<file path="src/rtl/rmst_tile_load_ctrl_if.sv">
// rtl/rmst_tile_load_ctrl_if.sv - job, loader and consumer signals of the tile load controller
// slave is the controller side; master is the job issuer / loader / consumer side.
interface rmst_tile_load_ctrl_if #(
    parameter int AW  = 12,
    parameter int XAW = 32,
    parameter int NW  = 16
);
    logic           start;
    logic [XAW-1:0] cfg_base;
    logic [AW-1:0]  cfg_tile_len;
    logic [XAW-1:0] cfg_tile_stride;
    logic [NW-1:0]  cfg_tile_num;
    logic           busy;
    logic           done;
    logic           ld_config_done;
    logic [XAW-1:0] ld_param_raddr;
    logic [AW-1:0]  ld_param_iolen;
    logic           ld_load_start;
    logic           ld_load_done;
    logic           ld_bank_sel;
    logic           tile_valid;
    logic           tile_bank;
    logic [NW-1:0]  tile_idx;
    logic           tile_release;

    modport slave (
        input  start, cfg_base, cfg_tile_len, cfg_tile_stride, cfg_tile_num,
        input  ld_load_done, tile_release,
        output busy, done, ld_config_done, ld_param_raddr, ld_param_iolen,
        output ld_load_start, ld_bank_sel, tile_valid, tile_bank, tile_idx
    );

    modport master (
        output start, cfg_base, cfg_tile_len, cfg_tile_stride, cfg_tile_num,
        output ld_load_done, tile_release,
        input  busy, done, ld_config_done, ld_param_raddr, ld_param_iolen,
        input  ld_load_start, ld_bank_sel, tile_valid, tile_bank, tile_idx
    );
endinterface

</file>
<file path="src/rtl/rmst_tile_load_ctrl.sv">
// rtl/rmst_tile_load_ctrl.sv - multi-tile load sequencer with ping-pong bank handoff
// Every output is a flop loaded from the next-state values, so presentation tracks state exactly.
module rmst_tile_load_ctrl #(
    parameter int AW  = 12,
    parameter int XAW = 32,
    parameter int NW  = 16
) (
    input  logic                 clk,
    input  logic                 rst,
    rmst_tile_load_ctrl_if.slave bus
);
    typedef enum logic [2:0] {
        S_IDLE,
        S_CFG,
        S_START,
        S_WAIT,
        S_HOLD,
        S_FIN
    } state_t;

    state_t         state_q, state_d;
    logic [1:0]     full_q, full_d;
    logic           wb_q, wb_d;
    logic           rb_q, rb_d;
    logic [NW-1:0]  loaded_q, loaded_d;
    logic [NW-1:0]  rel_q, rel_d;
    logic [XAW-1:0] addr_q, addr_d;
    logic [AW-1:0]  len_q, len_d;
    logic [XAW-1:0] stride_q, stride_d;
    logic [NW-1:0]  num_q, num_d;
    logic           ld_done_prev_q;
    logic           load_rise;

    logic           busy_q, busy_d;
    logic           done_q, done_d;
    logic           cfg_done_q, cfg_done_d;
    logic [XAW-1:0] raddr_q, raddr_d;
    logic [AW-1:0]  iolen_q, iolen_d;
    logic           load_start_q, load_start_d;
    logic           bank_sel_q, bank_sel_d;
    logic           tile_valid_q, tile_valid_d;
    logic           tile_bank_q, tile_bank_d;
    logic [NW-1:0]  tile_idx_q, tile_idx_d;

    always_comb begin
        state_d   = state_q;
        full_d    = full_q;
        wb_d      = wb_q;
        rb_d      = rb_q;
        loaded_d  = loaded_q;
        rel_d     = rel_q;
        addr_d    = addr_q;
        len_d     = len_q;
        stride_d  = stride_q;
        num_d     = num_q;
        busy_d    = busy_q;
        done_d    = 1'b0;
        raddr_d   = raddr_q;
        iolen_d   = iolen_q;
        load_rise = bus.ld_load_done & ~ld_done_prev_q;

        // Consumer release is applied first; a same-cycle load completion always targets the other flag.
        if (bus.tile_release && tile_valid_q) begin
            full_d[rb_q] = 1'b0;
            rb_d         = ~rb_q;
            rel_d        = rel_q + 1'b1;
        end

        case (state_q)
            S_IDLE: begin
                if (bus.start) begin
                    addr_d   = bus.cfg_base;
                    len_d    = bus.cfg_tile_len;
                    stride_d = bus.cfg_tile_stride;
                    num_d    = bus.cfg_tile_num;
                    if (bus.cfg_tile_num == '0) begin
                        done_d = 1'b1;
                    end else begin
                        state_d  = S_CFG;
                        busy_d   = 1'b1;
                        loaded_d = '0;
                        rel_d    = '0;
                    end
                end
            end
            S_CFG:   state_d = S_START;
            S_START: state_d = S_WAIT;
            S_WAIT: begin
                if (load_rise) begin
                    full_d[wb_q] = 1'b1;
                    wb_d         = ~wb_q;
                    loaded_d     = loaded_q + 1'b1;
                    addr_d       = addr_q + stride_q;
                    if (loaded_d == num_q) begin
                        state_d = S_FIN;
                    end else if (full_d[wb_d]) begin
                        state_d = S_HOLD;
                    end else begin
                        state_d = S_CFG;
                    end
                end
            end
            S_HOLD: begin
                if (!full_q[wb_q]) begin
                    state_d = S_CFG;
                end
            end
            S_FIN: begin
                if (full_q == 2'b00) begin
                    done_d  = 1'b1;
                    busy_d  = 1'b0;
                    state_d = S_IDLE;
                end
            end
            default: state_d = S_IDLE;
        endcase

        // Loader parameters only change on entry to CFG and stay put while the loader runs.
        if (state_d == S_CFG) begin
            raddr_d = addr_d;
            iolen_d = len_d;
        end
        cfg_done_d   = (state_d == S_CFG);
        load_start_d = (state_d == S_START);
        bank_sel_d   = wb_d;
        tile_valid_d = full_d[rb_d];
        tile_bank_d  = rb_d;
        tile_idx_d   = rel_d;
    end

    always_ff @(posedge clk or posedge rst) begin
        if (rst) begin
            state_q        <= S_IDLE;
            full_q         <= 2'b00;
            wb_q           <= 1'b0;
            rb_q           <= 1'b0;
            loaded_q       <= '0;
            rel_q          <= '0;
            addr_q         <= '0;
            len_q          <= '0;
            stride_q       <= '0;
            num_q          <= '0;
            ld_done_prev_q <= 1'b0;
            busy_q         <= 1'b0;
            done_q         <= 1'b0;
            cfg_done_q     <= 1'b0;
            raddr_q        <= '0;
            iolen_q        <= '0;
            load_start_q   <= 1'b0;
            bank_sel_q     <= 1'b0;
            tile_valid_q   <= 1'b0;
            tile_bank_q    <= 1'b0;
            tile_idx_q     <= '0;
        end else begin
            state_q        <= state_d;
            full_q         <= full_d;
            wb_q           <= wb_d;
            rb_q           <= rb_d;
            loaded_q       <= loaded_d;
            rel_q          <= rel_d;
            addr_q         <= addr_d;
            len_q          <= len_d;
            stride_q       <= stride_d;
            num_q          <= num_d;
            ld_done_prev_q <= bus.ld_load_done;
            busy_q         <= busy_d;
            done_q         <= done_d;
            cfg_done_q     <= cfg_done_d;
            raddr_q        <= raddr_d;
            iolen_q        <= iolen_d;
            load_start_q   <= load_start_d;
            bank_sel_q     <= bank_sel_d;
            tile_valid_q   <= tile_valid_d;
            tile_bank_q    <= tile_bank_d;
            tile_idx_q     <= tile_idx_d;
        end
    end

    assign bus.busy           = busy_q;
    assign bus.done           = done_q;
    assign bus.ld_config_done = cfg_done_q;
    assign bus.ld_param_raddr = raddr_q;
    assign bus.ld_param_iolen = iolen_q;
    assign bus.ld_load_start  = load_start_q;
    assign bus.ld_bank_sel    = bank_sel_q;
    assign bus.tile_valid     = tile_valid_q;
    assign bus.tile_bank      = tile_bank_q;
    assign bus.tile_idx       = tile_idx_q;
endmodule

</file>
<file path="src/flat_wrapper.sv">
// flat-port wrapper written by rule: the top's interface ports become plain ports
module rmst_tile_load_ctrl_flat 
#(
    parameter int AW  = 12,
    parameter int XAW = 32,
    parameter int NW  = 16
)
  (clk, rst, bus_start, bus_cfg_base, bus_cfg_tile_len, bus_cfg_tile_stride, bus_cfg_tile_num, bus_ld_load_done, bus_tile_release, bus_busy, bus_done, bus_ld_config_done, bus_ld_param_raddr, bus_ld_param_iolen, bus_ld_load_start, bus_ld_bank_sel, bus_tile_valid, bus_tile_bank, bus_tile_idx);
  rmst_tile_load_ctrl_if #(.AW(AW), .XAW(XAW), .NW(NW)) bus_i ();
  input  logic clk;
  input  logic rst;
  input wire logic [$bits(bus_i.start)-1:0] bus_start;
  input wire logic [$bits(bus_i.cfg_base)-1:0] bus_cfg_base;
  input wire logic [$bits(bus_i.cfg_tile_len)-1:0] bus_cfg_tile_len;
  input wire logic [$bits(bus_i.cfg_tile_stride)-1:0] bus_cfg_tile_stride;
  input wire logic [$bits(bus_i.cfg_tile_num)-1:0] bus_cfg_tile_num;
  input wire logic [$bits(bus_i.ld_load_done)-1:0] bus_ld_load_done;
  input wire logic [$bits(bus_i.tile_release)-1:0] bus_tile_release;
  output wire logic [$bits(bus_i.busy)-1:0] bus_busy;
  output wire logic [$bits(bus_i.done)-1:0] bus_done;
  output wire logic [$bits(bus_i.ld_config_done)-1:0] bus_ld_config_done;
  output wire logic [$bits(bus_i.ld_param_raddr)-1:0] bus_ld_param_raddr;
  output wire logic [$bits(bus_i.ld_param_iolen)-1:0] bus_ld_param_iolen;
  output wire logic [$bits(bus_i.ld_load_start)-1:0] bus_ld_load_start;
  output wire logic [$bits(bus_i.ld_bank_sel)-1:0] bus_ld_bank_sel;
  output wire logic [$bits(bus_i.tile_valid)-1:0] bus_tile_valid;
  output wire logic [$bits(bus_i.tile_bank)-1:0] bus_tile_bank;
  output wire logic [$bits(bus_i.tile_idx)-1:0] bus_tile_idx;
  assign bus_i.start = bus_start;
  assign bus_i.cfg_base = bus_cfg_base;
  assign bus_i.cfg_tile_len = bus_cfg_tile_len;
  assign bus_i.cfg_tile_stride = bus_cfg_tile_stride;
  assign bus_i.cfg_tile_num = bus_cfg_tile_num;
  assign bus_i.ld_load_done = bus_ld_load_done;
  assign bus_i.tile_release = bus_tile_release;
  assign bus_busy = bus_i.busy;
  assign bus_done = bus_i.done;
  assign bus_ld_config_done = bus_i.ld_config_done;
  assign bus_ld_param_raddr = bus_i.ld_param_raddr;
  assign bus_ld_param_iolen = bus_i.ld_param_iolen;
  assign bus_ld_load_start = bus_i.ld_load_start;
  assign bus_ld_bank_sel = bus_i.ld_bank_sel;
  assign bus_tile_valid = bus_i.tile_valid;
  assign bus_tile_bank = bus_i.tile_bank;
  assign bus_tile_idx = bus_i.tile_idx;
  rmst_tile_load_ctrl #(.AW(AW), .XAW(XAW), .NW(NW)) u_core (.clk(clk), .rst(rst), .bus(bus_i));
endmodule
</file>
<file path="config.mk">
export PLATFORM = asap7
export DESIGN_NAME = rmst_tile_load_ctrl_flat
export DESIGN_NICKNAME = d
export VERILOG_FILES = /design/src/rtl/rmst_tile_load_ctrl_if.sv /design/src/rtl/rmst_tile_load_ctrl.sv /design/src/flat_wrapper.sv
export SDC_FILE = /design/constraint.sdc
export NUM_CORES = 1
export LEC_CHECK = 0
export ABC_AREA = 0
export BUFFER_PORTS_ARGS = -buffer_cell BUFx2_ASAP7_75t_R
export CAP_MARGIN = 10
export CORE_MARGIN = 2
export CORE_UTILIZATION = 55
export CORNER = BC
export CTS_CLUSTER_DIAMETER = 20
export CTS_CLUSTER_SIZE = 14
export DETAILED_ROUTE_END_ITERATION = 8
export PLACE_DENSITY = 0.88
export SLEW_MARGIN = 20
export SYNTH_ARGS = -nofsm -noshare
export SYNTH_HDL_FRONTEND = slang
export SYNTH_SLANG_ARGS = --single-unit
</file>
<file path="constraint.sdc">
# times in ps, capacitances in fF
create_clock -name clk -period 690 [get_ports clk]
set_input_delay 34.5 -clock clk [delete_from_list [all_inputs] [get_ports clk]]
set_output_delay 34.5 -clock clk [all_outputs]
set_load 1 [all_outputs]
</file>
; After elaboration in Yosys (flattened, before gate mapping)
; Index checks and enable logic that the tools add are counted.
[op_classes]
add_sub_neg = 3
n_mul = 0
div_mod_pow = 0
n_lt_le_gt_ge = 6
n_eq_ne = 12
n_shift = 0
mux = 45
bitwise_logic = 7
reduce_logical = 12
[ops]
columns = cell, n
row1 = $mux 16, 7
row2 = $mux 32, 2
row3 = $pmux 32 s2, 1
row4 = $add 16x1->16 const B, 2
row5 = $add 32x32->32, 1
row6 = $pmux 16 s2, 1
row7 = $mux 12, 2
row8 = $mux 3, 7
row9 = $pmux 3 s6, 1
row10 = $mux 1, 17
row11 = $eq 16x16->1, 1
row12 = $logic_not 16->1, 1
row13 = $eq 3x2->1 const B, 3
row14 = $lt 1x2->1 const B, 4
row15 = $reduce_and 4->1, 2
row16 = $eq 3x1->1 const B, 2
row17 = $eq 3x3->1 const B, 2
row18 = $mux 2, 3
row19 = $ne 2x1->1 const B, 2
row20 = $ne 2x2->1 const B, 2
row21 = $pmux 1 s2, 2
row22 = $reduce_and 2->1, 2
row23 = $reduce_bool 2->1, 2
row24 = $logic_and 1x1->1, 3
row25 = 9 further kinds, 13
[word_totals]
regBits = 181
latch_bits = 0
ramBits = 0
mem_bits_ro = 0
input_bits = 97
output_inout_bits = 67
mem_count = 0

; Longest topological paths before layout
; Gate-level depths: netlist (run 1).
[depth]
depth_word = 15
depth_mapped = 14
mapped_depth_nobuf = 10

; Worst setup path after synthesis (run 1)
; No wires, ideal clock.
[synth_path]
path_type = reg-to-reg
start = register u_core.loaded_q[2]
end = register u_core.iolen_q[0], in the netlist u_core.bus.ld_param_iolen[0]
setup_ps = 14.6
arrival_time_ps = 332.2
t_required_ps = 675.4
slack_ps = 343.2
path_stages_with_launch = 13
path_buffers = 3
synth_period_minus_slack_ps = 346.8
path_cell_list = DFFASRHQNx1 OR5x1 BUFx6f OR4x2 OR5x1 XNOR2x1 OR5x1 OAI21x1 OA21x2 BUFx12f BUFx12f OR2x2 OA21x2
[synth_between]
elab_chain_len = 6
[synth_rtl]
columns = item, line_no
row1 = from (decl), rmst_tile_load_ctrl.sv:25  ; logic [NW-1:0] loaded_q, loaded_d;
row2 = from (signal assigned), rmst_tile_load_ctrl.sv:159  ; loaded_q <= loaded_d;
row3 = $add 16x1->16, rmst_tile_load_ctrl.sv:92  ; loaded_d = loaded_q + 1'b1;
row4 = $eq 16x16->1, rmst_tile_load_ctrl.sv:94  ; if (loaded_d == num_q) begin
row5 = $mux 3, rmst_tile_load_ctrl.sv:94
row6 = $mux 3, rmst_tile_load_ctrl.sv:89  ; if (load_rise) begin
row7 = $pmux 3 s6, rmst_tile_load_ctrl.sv:69  ; case (state_q)
row8 = $eq 3x1->1, rmst_tile_load_ctrl.sv:119  ; if (state_d == S_CFG) begin
row9 = to (signal assigned), rmst_tile_load_ctrl.sv:170  ; iolen_q <= iolen_d;
row10 = to (decl), rmst_tile_load_ctrl.sv:38  ; logic [AW-1:0] iolen_q, iolen_d;
; No other way between the ends.
; A chain may end at the register's enable or synchronous reset.

; Worst setup path after layout (run 1)
[layout_path]
start = register u_core.loaded_q[0]
end = register u_core.iolen_q[7], in the netlist u_core.bus.ld_param_iolen[7]
; Same word-level chain as after synthesis.

==> metrics, run 1 <==
Critical Path End Type register; M4 WL slightly below 500 um; Critical Path AT ~510 ps; synth warn 1; Filler cells about 1,400; worst-skew pair later-pin latency 72 ps; via density per instance between 7 and 8; dpl hpwl a little under 3000 um; fraction of layout cells with a size suffix above 1 a little over two fifths; H-tree Lvls 4; failing checks hold timing; Root Driver BUFx4; Max-cap violations 0; setup TNS 0 ps; Comb pwr share ~60%; Pwr per Cell Area about 15,000 mW/mm2; ys flop type DFFASRHQNx1; hold slack final -0.874 ps; switching share of power 40.9%; via count between 10,000 and 15,000; Final Hold Fails 1; Critical Path RT 744 ps; M2 WL roughly 1300 um; Setup Viol. Count Final 0; clock sinks about 180; fin worst setup slack between 200 and 250 ps; post-synthesis sequential area ratio between 30 and 40%; placement row count 65; synthesized flop and latch total ~180; Crit Path Class reg -> reg; Die Wd between 20 and 25 um; global-route wire length before repair ~6500 um; final worst-path cycle share 65.5%; Mean Syn Cell Area roughly 0.14 um2; launch point of the worst reg-to-reg path u_core.loaded_q[0]; Hold/Removal Path Class in -> async; clock share of power 11.0%; top cells by area, synth DFFASRHQNx1 (39%), OA21x2 (6.7%), NAND2x1 (6.1%), XOR2x2 (4.0%), AO21x1 (3.8%); clock-pin slew on the worst setup and hold paths between 10 and 15 ps; startpoint types register; CP max FO 38; Synth cell types 43; Core ar. a little over 300 um2; Port Buf Inserts approximately 160; drt pass-1 iters 4; Routed WL per cell around 2.2 um; initial core utilization roughly 56%; routed wl M3 between 2000 and 2500 um; Max Buffers Root-to-Sink 2; WL final around 4200 um; Inserted Clock Buffers 17; # nets final 1,827; Pleak about 110 nW; Top Ports approximately 160; ys async rst share 100%; post-route minimum period ~450 ps; CTS tree done; synth-to-layout area growth 21.1%; Gate Count Post-Synth roughly 1,300; largest net degree at the start of global routing 106; FF-to-FF path depth 10; Die Ht approximately 22 um; total track usage approximately 10%; Synth area leader DFFASRHQNx1; setup slack, reg-to-reg 238 ps; pre-CTS WS ~240 ps; die area 476 um2; RSZ-0062 raised after global routing false; post-synth top area share between 30% and 40%; outcome finished, violations left; net switching power between 0.001 and 0.0015 W; ANT nets after route 0; max frequency 2.21 GHz; grt ovf 0; ANT cells 0; Layout Skew 12.0 ps; vias in the first global route ~12,000; Int Pwr 0.00182 W; Least-Margin Pin Slew just under 200 ps; mapped cell area 175 um2; Max Transition Viols Final 0; sequential group share of total power a little under 30%; initial DRC count roughly 410; Max VDD drop around 4.4 mV; drc violations 0; reg2reg end u_core.bus.ld_param_iolen[7]; Slew HR a little under two fifths; gpl congestion roughly 0.58
[cell usage in the layout, fill, tap and decap left out, types with 4 or more instances in the layout]
| cell type | n |
|---|---|
| AND2x2 | 35 |
| MAJx2 | 15 |
| AOI211x1 | 7 |
| OA31x2 | 5 |
| TIEHIx1 | 181 |
| OA21x2 | 115 |
| AND4x1 | 27 |
| AO22x1 | 6 |
| NOR3x1 | 6 |
| INVx5 | 6 |
| BUFx3 | 5 |
| AO211x2 | 7 |
| NAND3x1 | 4 |
| OR2x2 | 72 |
| OAI22x1 | 14 |
| OA211x2 | 16 |
| BUFx2 | 349 |
| AO21x1 | 76 |
| XOR2x2 | 44 |
| OAI21x1 | 41 |
| OA22x2 | 6 |
| NAND2x1 | 121 |
| OR5x1 | 8 |
| AO221x1 | 20 |
| XNOR2x2 | 39 |
| NOR2x1 | 42 |
| INVx1 | 132 |
| OR3x1 | 35 |
| AO32x1 | 13 |
| OR4x1 | 20 |
| DFFASRHQNx1 | 181 |
| BUFx10 | 16 |
| AND3x1 | 39 |
| AND5x1 | 4 |
| AOI21x1 | 10 |
[timing repair]
item,4_1_cts,5_1_grt
hold endpoints to repair,95,53
endpoints found under the setup margin,0,0
resized for setup,0,0
hold buffers,162,24
setup buffers,0,0
[worst max-delay path by stage]
stage | to | slack [ps] | depth (start not counted) | from
floorplan | u_core.addr_q[0] | 314 | 1 | rst
global placement | u_core.bus.ld_param_iolen[10] | 248 | 10 | u_core.loaded_q[0]
detailed placement | u_core.bus.ld_param_raddr[1] | 242 | 10 | u_core.loaded_q[0]
CTS | u_core.bus.ld_param_raddr[30] | 238 | 10 | u_core.loaded_q[0]
global route | u_core.bus.ld_param_raddr[4] | 228 | 10 | u_core.loaded_q[0]
finish | u_core.bus.ld_param_iolen[7] | 238 | 10 | u_core.loaded_q[0]
[power groups by stage]
stage | registers [W] | clock network, W | logic (W)
5_1_grt | 0.000910 | 0.000352 | 0.00191
2_1_floorplan | 0.000799 | 0 | 0.00171
4_1_cts | 0.000894 | 0.000339 | 0.00183
3_5_place_dp | 0.000902 | 0 | 0.00180
3_3_place_gp | 0.000897 | 0 | 0.00178
6_report | 0.000897 | 0.000339 | 0.00184
[metrics by stage]
step	std cells	cell area (um2)	utilization (%)	total power [W]
after floorplan	1434	183	-	0.00251
after global placement	1654	192	61.7	0.00268
after detailed placement	1654	192	61.7	0.00270
after CTS	1847	210	67.2	0.00306
after global routing	1872	212	67.9	0.00318
final	1872	212	67.9	0.00308
[cell usage after synthesis, drive strengths merged, types with 35 or more instances]
library cell and instances:
OA21 115, AND3 39, DFFASRHQN 181, BUF 79, NOR2 42, INV 134, XOR2 44, OR3 36
XNOR2 40, AND2 35, OR2 72, AO21 76, OAI21 41, NAND2 121
[sequential cells by signal (all words and copies together) (netlist names)]
register	count
u_core.bus.ld_param_iolen	12
u_core.ld_done_prev_q	1
u_core.bus.ld_load_start	1
u_core.bus.tile_valid	1
u_core.bus.done	1
u_core.num_q	16
u_core.loaded_q	16
u_core.addr_q	32
u_core.bus.busy	1
u_core.full_q	2
u_core.len_q	12
u_core.bus.ld_config_done	1
u_core.rel_q	16
u_core.state_q	3
u_core.wb_q	1
u_core.bus.ld_param_raddr	32
u_core.rb_q	1
u_core.stride_q	32
[area by class of cell]
| cell class | instances | area [um2] | share of cell area (%) |
|---|---|---|---|
| Timing Repair Buffer | 356 | 26.3 | 12.4 |
| Sequential cell | 181 | 68.6 | 32.4 |
| Inverter | 134 | 5.95 | 2.81 |
| Clock inverter | 11 | 1.50 | 0.710 |
| Multi-Input combinational cell | 859 | 93.5 | 44.2 |
| Tie cell | 181 | 7.92 | 3.74 |
| Tap cell | 130 | 3.79 | 1.79 |
| Clock buffer | 20 | 4.01 | 1.89 |
[critical path, stage by stage, from the launching register on]
cell and delay (ps):
DFFASRHQNx1 61, OR5x1 58, OR4x2 47, OR5x1 45
XNOR2x1 19, OR5x1 37, OAI21x1 13, OA21x2 63
BUFx3 46, OR2x2 24, OA21x2 16
[metal layers]
layer,track usage (%),share of wire [%]
M2,21.4,32
M7,0,0
M4,3.04,12
M6,0,0
M5,2.46,3.4
M3,23.1,53
[cell families after synthesis]
kind of cell | Yosys count | synth area share (%)
flip-flops | 181 | 39.3
AO/OA/AOI/OAI | 343 | 22.6
adder cells (fa/ha/maj) | 15 | 1.13
other | 1 | 0.0250
buffers and inverters | 213 | 7.32
AND/OR/NAND/NOR | 417 | 21.9
XOR/XNOR | 84 | 7.72
No activity file was read; power rests on OpenSTA's default activity.
==> run 2: changes to the inputs <==
--- a/config.mk
+++ b/config.mk
@@ -9,12 +9,12 @@
 export BUFFER_PORTS_ARGS = -buffer_cell BUFx2_ASAP7_75t_R
 export CAP_MARGIN = 10
 export CORE_MARGIN = 2
-export CORE_UTILIZATION = 55
+export CORE_UTILIZATION = 54
 export CORNER = BC
 export CTS_CLUSTER_DIAMETER = 20
 export CTS_CLUSTER_SIZE = 14
 export DETAILED_ROUTE_END_ITERATION = 8
-export PLACE_DENSITY = 0.88
+export PLACE_DENSITY = 0.89
 export SLEW_MARGIN = 20
 export SYNTH_ARGS = -nofsm -noshare
 export SYNTH_HDL_FRONTEND = slang
==> constraint.sdc (replaced) <==
# times in ps, capacitances in fF
create_clock -name clk -period 370 [get_ports clk]
set_input_delay 18.5 -clock clk [delete_from_list [all_inputs] [get_ports clk]]
set_output_delay 18.5 -clock clk [all_outputs]
set_load 1 [all_outputs]
==> run 2 against run 1 <==
The run now ends clean. Setup slack got worse by 230 ps. Die area up 1.5%. Fmax increased by 26%. Clock power is 85% higher. Final cell count rose by 8.3%. Non-clock buffer count grew 152. Utilization increased by 2.3 points. Combinational power rose by 100%. Final area up 6.0%.
==> metrics, run 2 (synthesis results as in run 1) <==
outcome completed (was finished, violations left); Critical Path RT 421 ps (was 744 ps); startpoint types register (unchanged); final worst-path cycle share 96.7% (was 65.5%); CP max stage delay 50 ps (was 63 ps); Setup Viol. Count Final 0 (unchanged); initial core utilization 54.7% (was 56.1%); synth-to-layout area growth 28.3% (was 21.1%); post-route minimum period 358 ps (was 452 ps); Max-cap violations 0 (unchanged); Slew HR 50.4% (was 37.8%); Pwr Total 0.00600 W (was 0.00308 W); Inserted Clock Buffers 17 (unchanged); clock share of power 10.4% (was 11.0%); launch point of the worst reg-to-reg path u_core.loaded_q[3] (was u_core.loaded_q[0]); clock sinks 181 (unchanged); setup TNS 0 ps (unchanged); Pleak 121 nW (was 113 nW); Int Pwr 0.00352 W (was 0.00182 W); die area 484 um2 (was 476 um2); H-tree Lvls 4 (unchanged); switching share of power 41.3% (was 40.9%); total track usage 11.1% (was 10.4%); fraction of layout cells with a size suffix above 1 47.7% (was 43.0%); Layout Skew 6.83 ps (was 12.0 ps); GRT Max-Usage Layer M3 (unchanged); Hold/Removal Path Class in -> reg (was in -> async); GR Util M2 22.6% (was 21.4%); sequential group share of total power 27.5% (was 29.1%); grt ovf 0 (unchanged); Top Ports 164 (unchanged); Pwr per Cell Area 26,800 mW/mm2 (was 14,500 mW/mm2); CP Launch Point u_core.loaded_q[3] (was u_core.loaded_q[0]); WL final 4580 um (was 4170 um); initial DRC count 409 (was 405); global-route wire length before repair 7010 um (was 6470 um); max frequency 2.79 GHz (was 2.21 GHz); CP max FO 26 (was 38); placement row count 66 (was 65); Crit Path Class reg -> reg (unchanged); vias in the first global route 13,530 (was 12,428); Critical Path End Type register (unchanged); Max Transition Viols Final 0 (unchanged); Core ar. 319 um2 (was 312 um2); setup slack, reg-to-reg 12 ps (was 238 ps); worst-skew pair later-pin latency 68 ps (was 72 ps); Comb pwr share 62.0% (was 59.9%); drt pass-1 iters 4 (unchanged); clock-pin slew on the worst setup and hold paths 16 ps (was 14 ps); Worst Min Path Start bus_cfg_tile_len[4]; ANT nets after route 0 (unchanged); commonest non-fill, non-tap cell in the layout BUFx2 (unchanged); largest net degree at the start of global routing 70 (was 106); Die Ht 22.0 um (was 21.8 um); RSZ-0062 raised after global routing false (unchanged); Routed WL per cell 2.26 um (was 2.23 um); drc violations 0 (unchanged); CTS tree done (unchanged); via count 14,634 (was 13,634); via density per instance 7.22 (was 7.28); Root Driver BUFx4 (unchanged); Max VDD drop 8.27 mV (was 4.40 mV); Filler cells 1,385 (was 1,427); dpl hpwl 3020 um (was 2950 um); gpl congestion 0.596 (was 0.583); Critical Path AT 409 ps (was 505 ps); Port Buf Inserts 163 (unchanged); ANT cells 0 (unchanged); CP max stage cell DFFASRHQNx1 (was OA21x2); crit-path most repeated cell OR5x1 (unchanged); critical-path cell list OR5x1, BUFx3, OR4x2, XNOR2x2, AO21x1, OR5x1, OAI21x1, OA21x2, BUFx6f, INVx6, AND2x2, AOI22x1 (was OR5x1, OR4x2, OR5x1, XNOR2x1, OR5x1, OAI21x1, OA21x2, BUFx3, OR2x2, OA21x2); Least-Margin Pin Slew 159 ps (was 199 ps); # nets final 1,979 (was 1,827); Final Hold Fails 0 (was 1); net switching power 0.00248 W (was 0.00126 W); most frequent cells in the layout BUFx2 (481), DFFASRHQNx1 (181), TIEHIx1 (181) (was BUFx2 (349), DFFASRHQNx1 (181), TIEHIx1 (181)); Max Buffers Root-to-Sink 2 (unchanged); Die Wd 22.0 um (was 21.8 um); global routing usage on M3 25.0% (was 23.1%); M4 Usage GRT 2.62% (was 3.04%)
[run 2: power by group through the flow]
stage	Clock (W)	Combinational, W	Sequential, W
floorplan	0	0.00320	0.00149
global placement	0	0.00337	0.00165
detailed placement	0	0.00342	0.00165
CTS	0.000624	0.00366	0.00164
global route	0.000648	0.00385	0.00167
finish	0.000626	0.00373	0.00165
[run 2: metal layers]
metal,share of wire (%),up-vias,wire (um)
M1,-,5351,-
M2,30,7910,1380
M3,54,1183,2480
M4,11,184,488
M5,4.8,4,220
M6,0.044,2,2
M7,0.066,-,3
[run 2: cell type report]
cell class                 instances  area [um2]  share of cell area [%]
clock buffer                      17        3.37                    1.50
clock inverter                    15        3.25                    1.45
inverter                         134        5.96                    2.66
multi-input combinational        859        93.5                    41.7
sequential                       181        68.6                    30.6
tap                              132        3.85                    1.72
tie                              181        7.92                    3.53
timing repair buffer             508        37.8                    16.8
[run 2: stage by stage]
step | hold slack, ps | util [%] | instance area (um2) | std cells | setup WS [ps]
5_1_grt | -0.589 | 70.2 | 224 | 2027 | 3.65
6_report | 2.65 | 70.2 | 224 | 2027 | 12.1
4_1_cts | 0.0169 | 69.8 | 223 | 2011 | 4.94
2_1_floorplan | 8.53 | - | 183 | 1434 | 10.2
3_5_place_dp | 23.7 | 60.8 | 194 | 1676 | 4.10
3_3_place_gp | 23.7 | 60.8 | 194 | 1676 | 6.72
[run 2: repair_timing]
item | in CTS | in global routing
setup endpoints to repair | 1 | 1
pin swaps | 0 | 2
endpoints found under the hold margin | 191 | 15
cloned | 0 | 0
setup buffers | 0 | 1
hold buffers | 303 | 15
gates resized for setup | 2 | 2
[run 2: final timing paths]
kind / to / cells after the start
min reg2reg: u_core.loaded_q[10] / 1
max in group asynchronous: u_core.num_q[0] / 6
max: u_core.bus.ld_param_raddr[29] / 12
min in group asynchronous: u_core.addr_q[21] / 5
max reg2reg: u_core.bus.ld_param_raddr[29] / 12
min: u_core.len_q[4] / 5
[run 2: critical path: cells and delay by family (launching register included)]
kind / cells / cell delay, ps
buffers and inverters: 3 / 59
XOR/XNOR: 1 / 22
AND/OR/NAND/NOR: 4 / 142
flip-flops: 1 / 50
AO/OA/AOI/OAI: 4 / 64
==> run 3: changes to the inputs <==
==> constraint.sdc (replaced) <==
# times in ps, capacitances in fF
create_clock -name clk -period 370 [get_ports clk]
set_input_delay 55.5 -clock clk [delete_from_list [all_inputs] [get_ports clk]]
set_output_delay 55.5 -clock clk [all_outputs]
set_load 1 [all_outputs]
==> run 3 against run 2 <==
Sequential power barely moved. Die area unchanged. Setup slack got worse by 0.052 ps. Utilization down 7.3 points. Non-clock buffer count down 301. Largest power group unchanged. First-iteration DRC count down 0.98%. Register-to-register slack about the same. Critical path depth decreased by 1. Largest cell class unchanged. Clock power down 3.8%. Hold slack worse by 1.3 ps.
==> metrics, run 3 (synthesis results as in run 1) <==
critical-path cell list OR5x1, OR4x2, OR5x1, XNOR2x1, OR5x1, OAI21x1, OA21x2, BUFx6f, INVx5, AND2x2, AOI22x1 (was OR5x1, BUFx3, OR4x2, XNOR2x2, AO21x1, OR5x1, OAI21x1, OA21x2, BUFx6f, INVx6, AND2x2, AOI22x1); Filler cells 1,532 (was 1,385); Crit Path Class reg -> reg (unchanged); Core ar. 319 um2 (unchanged); clock-pin slew on the worst setup and hold paths 13 ps (was 16 ps); vias in the first global route 11,566 (was 13,530); Final Util 62.9% (was 70.2%); Die Wd 22.0 um (unchanged); initial core utilization 54.7% (unchanged); Layout Skew 6.06 ps (was 6.83 ps); dpl hpwl 3010 um (was 3020 um); CP max stage cell OR5x1 (was DFFASRHQNx1); Pwr per Cell Area 28,300 mW/mm2 (was 26,800 mW/mm2); most frequent cells in the layout DFFASRHQNx1 (181), TIEHIx1 (181), BUFx2 (178) (was BUFx2 (481), DFFASRHQNx1 (181), TIEHIx1 (181)); synth-to-layout area growth 15.0% (was 28.3%); Final Hold Fails 0 (unchanged); Pwr Total 0.00570 W (was 0.00600 W); CP max stage delay 45 ps (was 50 ps); Setup Viol. Count Final 0 (unchanged); via count 12,934 (was 14,634); WL final 3920 um (was 4580 um); post-route minimum period 358 ps (about the same); Placed Cells 1,681 (was 1,676); startpoint types register (unchanged); Routed WL per cell 2.27 um (was 2.26 um); via density per instance 7.50 (was 7.22); Slew HR 19.2% (was 50.4%); switching share of power 41.0% (was 41.3%); Least-Margin Pin Slew 258 ps (was 159 ps); gpl congestion 0.577 (was 0.596); Max Transition Viols Final 0 (unchanged); Max-cap violations 0 (unchanged); Root Driver BUFx4 (unchanged); Final Instance Count excl. Fillers 1,725 (was 2,027); drt pass-1 iters 4 (unchanged); Int Pwr 0.00336 W (was 0.00352 W); clock share of power 10.6% (was 10.4%); # nets final 1,678 (was 1,979); sequential group share of total power 28.9% (was 27.5%); crit-path most repeated cell OR5x1 (unchanged); final worst-path cycle share 96.7% (about the same); drc violations 0 (unchanged); largest net degree at the start of global routing 77 (was 70); Pleak 108 nW (was 121 nW); global-route wire length before repair 6040 um (was 7010 um); Port Buf Inserts 163 (unchanged); max frequency 2.79 GHz (about the same); outcome completed (unchanged); H-tree Lvls 4 (unchanged); Max VDD drop 8.24 mV (was 8.27 mV); Max Buffers Root-to-Sink 2 (unchanged); initial DRC count 405 (was 409); hold bufs inserted after CTS 1 (was 303); placement row count 66 (unchanged); Die Ht 22.0 um (unchanged); fraction of layout cells with a size suffix above 1 37.7% (was 47.7%); ANT cells 0 (unchanged); grt ovf 0 (unchanged); CTS tree done (unchanged); Inserted Clock Buffers 17 (unchanged); Comb pwr share 60.6% (was 62.0%); setup slack, reg-to-reg 12 ps (about the same); clock sinks 181 (unchanged); setup bufs post-CTS 0 (unchanged); CP max FO 26 (unchanged); Critical Path RT 419 ps (was 421 ps); cts repair resizes 0 (was 2); total track usage 9.65% (was 11.1%); RSZ-0062 raised after global routing false (unchanged); Critical Path End Type register (unchanged); ANT nets after route 0 (unchanged); net switching power 0.00234 W (was 0.00248 W); Critical Path AT 407 ps (was 409 ps); die area 484 um2 (unchanged); Top Ports 164 (unchanged); worst-skew pair later-pin latency 66 ps (was 68 ps); Hold/Removal Path Class in -> async (was in -> reg); setup TNS 0 ps (unchanged)
-- run 3: worst max-delay path: cells and delay by family (launching register included) --
family | cells | cell delay, ps
and+or+nand+nor | 5 | 184
AOI/OAI and AO/OA | 3 | 53
DFF | 1 | 43
buffers and inverters | 2 | 34
xor gates and xnor gates | 1 | 19
-- run 3: cell type report --
cell class	count	area (um2)	area share, %
sequential	181	68.6	34.1
clock inverter	11	1.56	0.776
tap	132	3.85	1.91
tie	181	7.92	3.94
timing repair buffer	207	16.0	7.93
clock buffer	20	3.69	1.83
inverter	134	5.96	2.97
multi-input combinational	859	93.5	46.5
-- run 3: power groups by stage --
stage | Combinational, W | Clock (W) | Sequential (W)
global placement | 0.00338 | 0 | 0.00165
global route | 0.00358 | 0.000625 | 0.00167
detailed placement | 0.00342 | 0 | 0.00165
CTS | 0.00344 | 0.000603 | 0.00164
floorplan | 0.00320 | 0 | 0.00148
finish | 0.00345 | 0.000602 | 0.00164
-- run 3: path summary, 6_finish.rpt --
check / from / to / cells past startpoint
max in group asynchronous: rst / u_core.stride_q[1] / 3
max reg2reg: u_core.loaded_q[4] / u_core.bus.ld_param_raddr[29] / 11
max: u_core.loaded_q[4] / u_core.bus.ld_param_raddr[29] / 11
min in group clk: bus_cfg_tile_len[9] / u_core.len_q[9] / 2
min reg2reg: u_core.bus.ld_param_raddr[29] / u_core.bus.ld_param_raddr[29] / 1
min: rst / u_core.bus.ld_param_raddr[25] / 2
-- run 3: per-stage QoR --
stage / setup WS (ps) / instance area [um2] / hold WS (ps)
2_1_floorplan: 23.2 / 183 / 37.2
3_3_place_gp: 20.9 / 195 / 43.8
3_5_place_dp: 16.7 / 195 / 43.2
4_1_cts: 11.5 / 200 / 0.575
5_1_grt: 0.303 / 201 / 0.157
6_report: 12.1 / 201 / 1.34
-- run 3: per-layer routing --
metal | global-route usage (%) | wire length, um | part of all wire, %
M5 | 2.89 | 164 | 4.2
M7 | 0 | 0 | 0
M6 | 0 | 0 | 0
M4 | 2.89 | 448 | 11
M3 | 20.5 | 2030 | 52
M2 | 20.7 | 1270 | 33
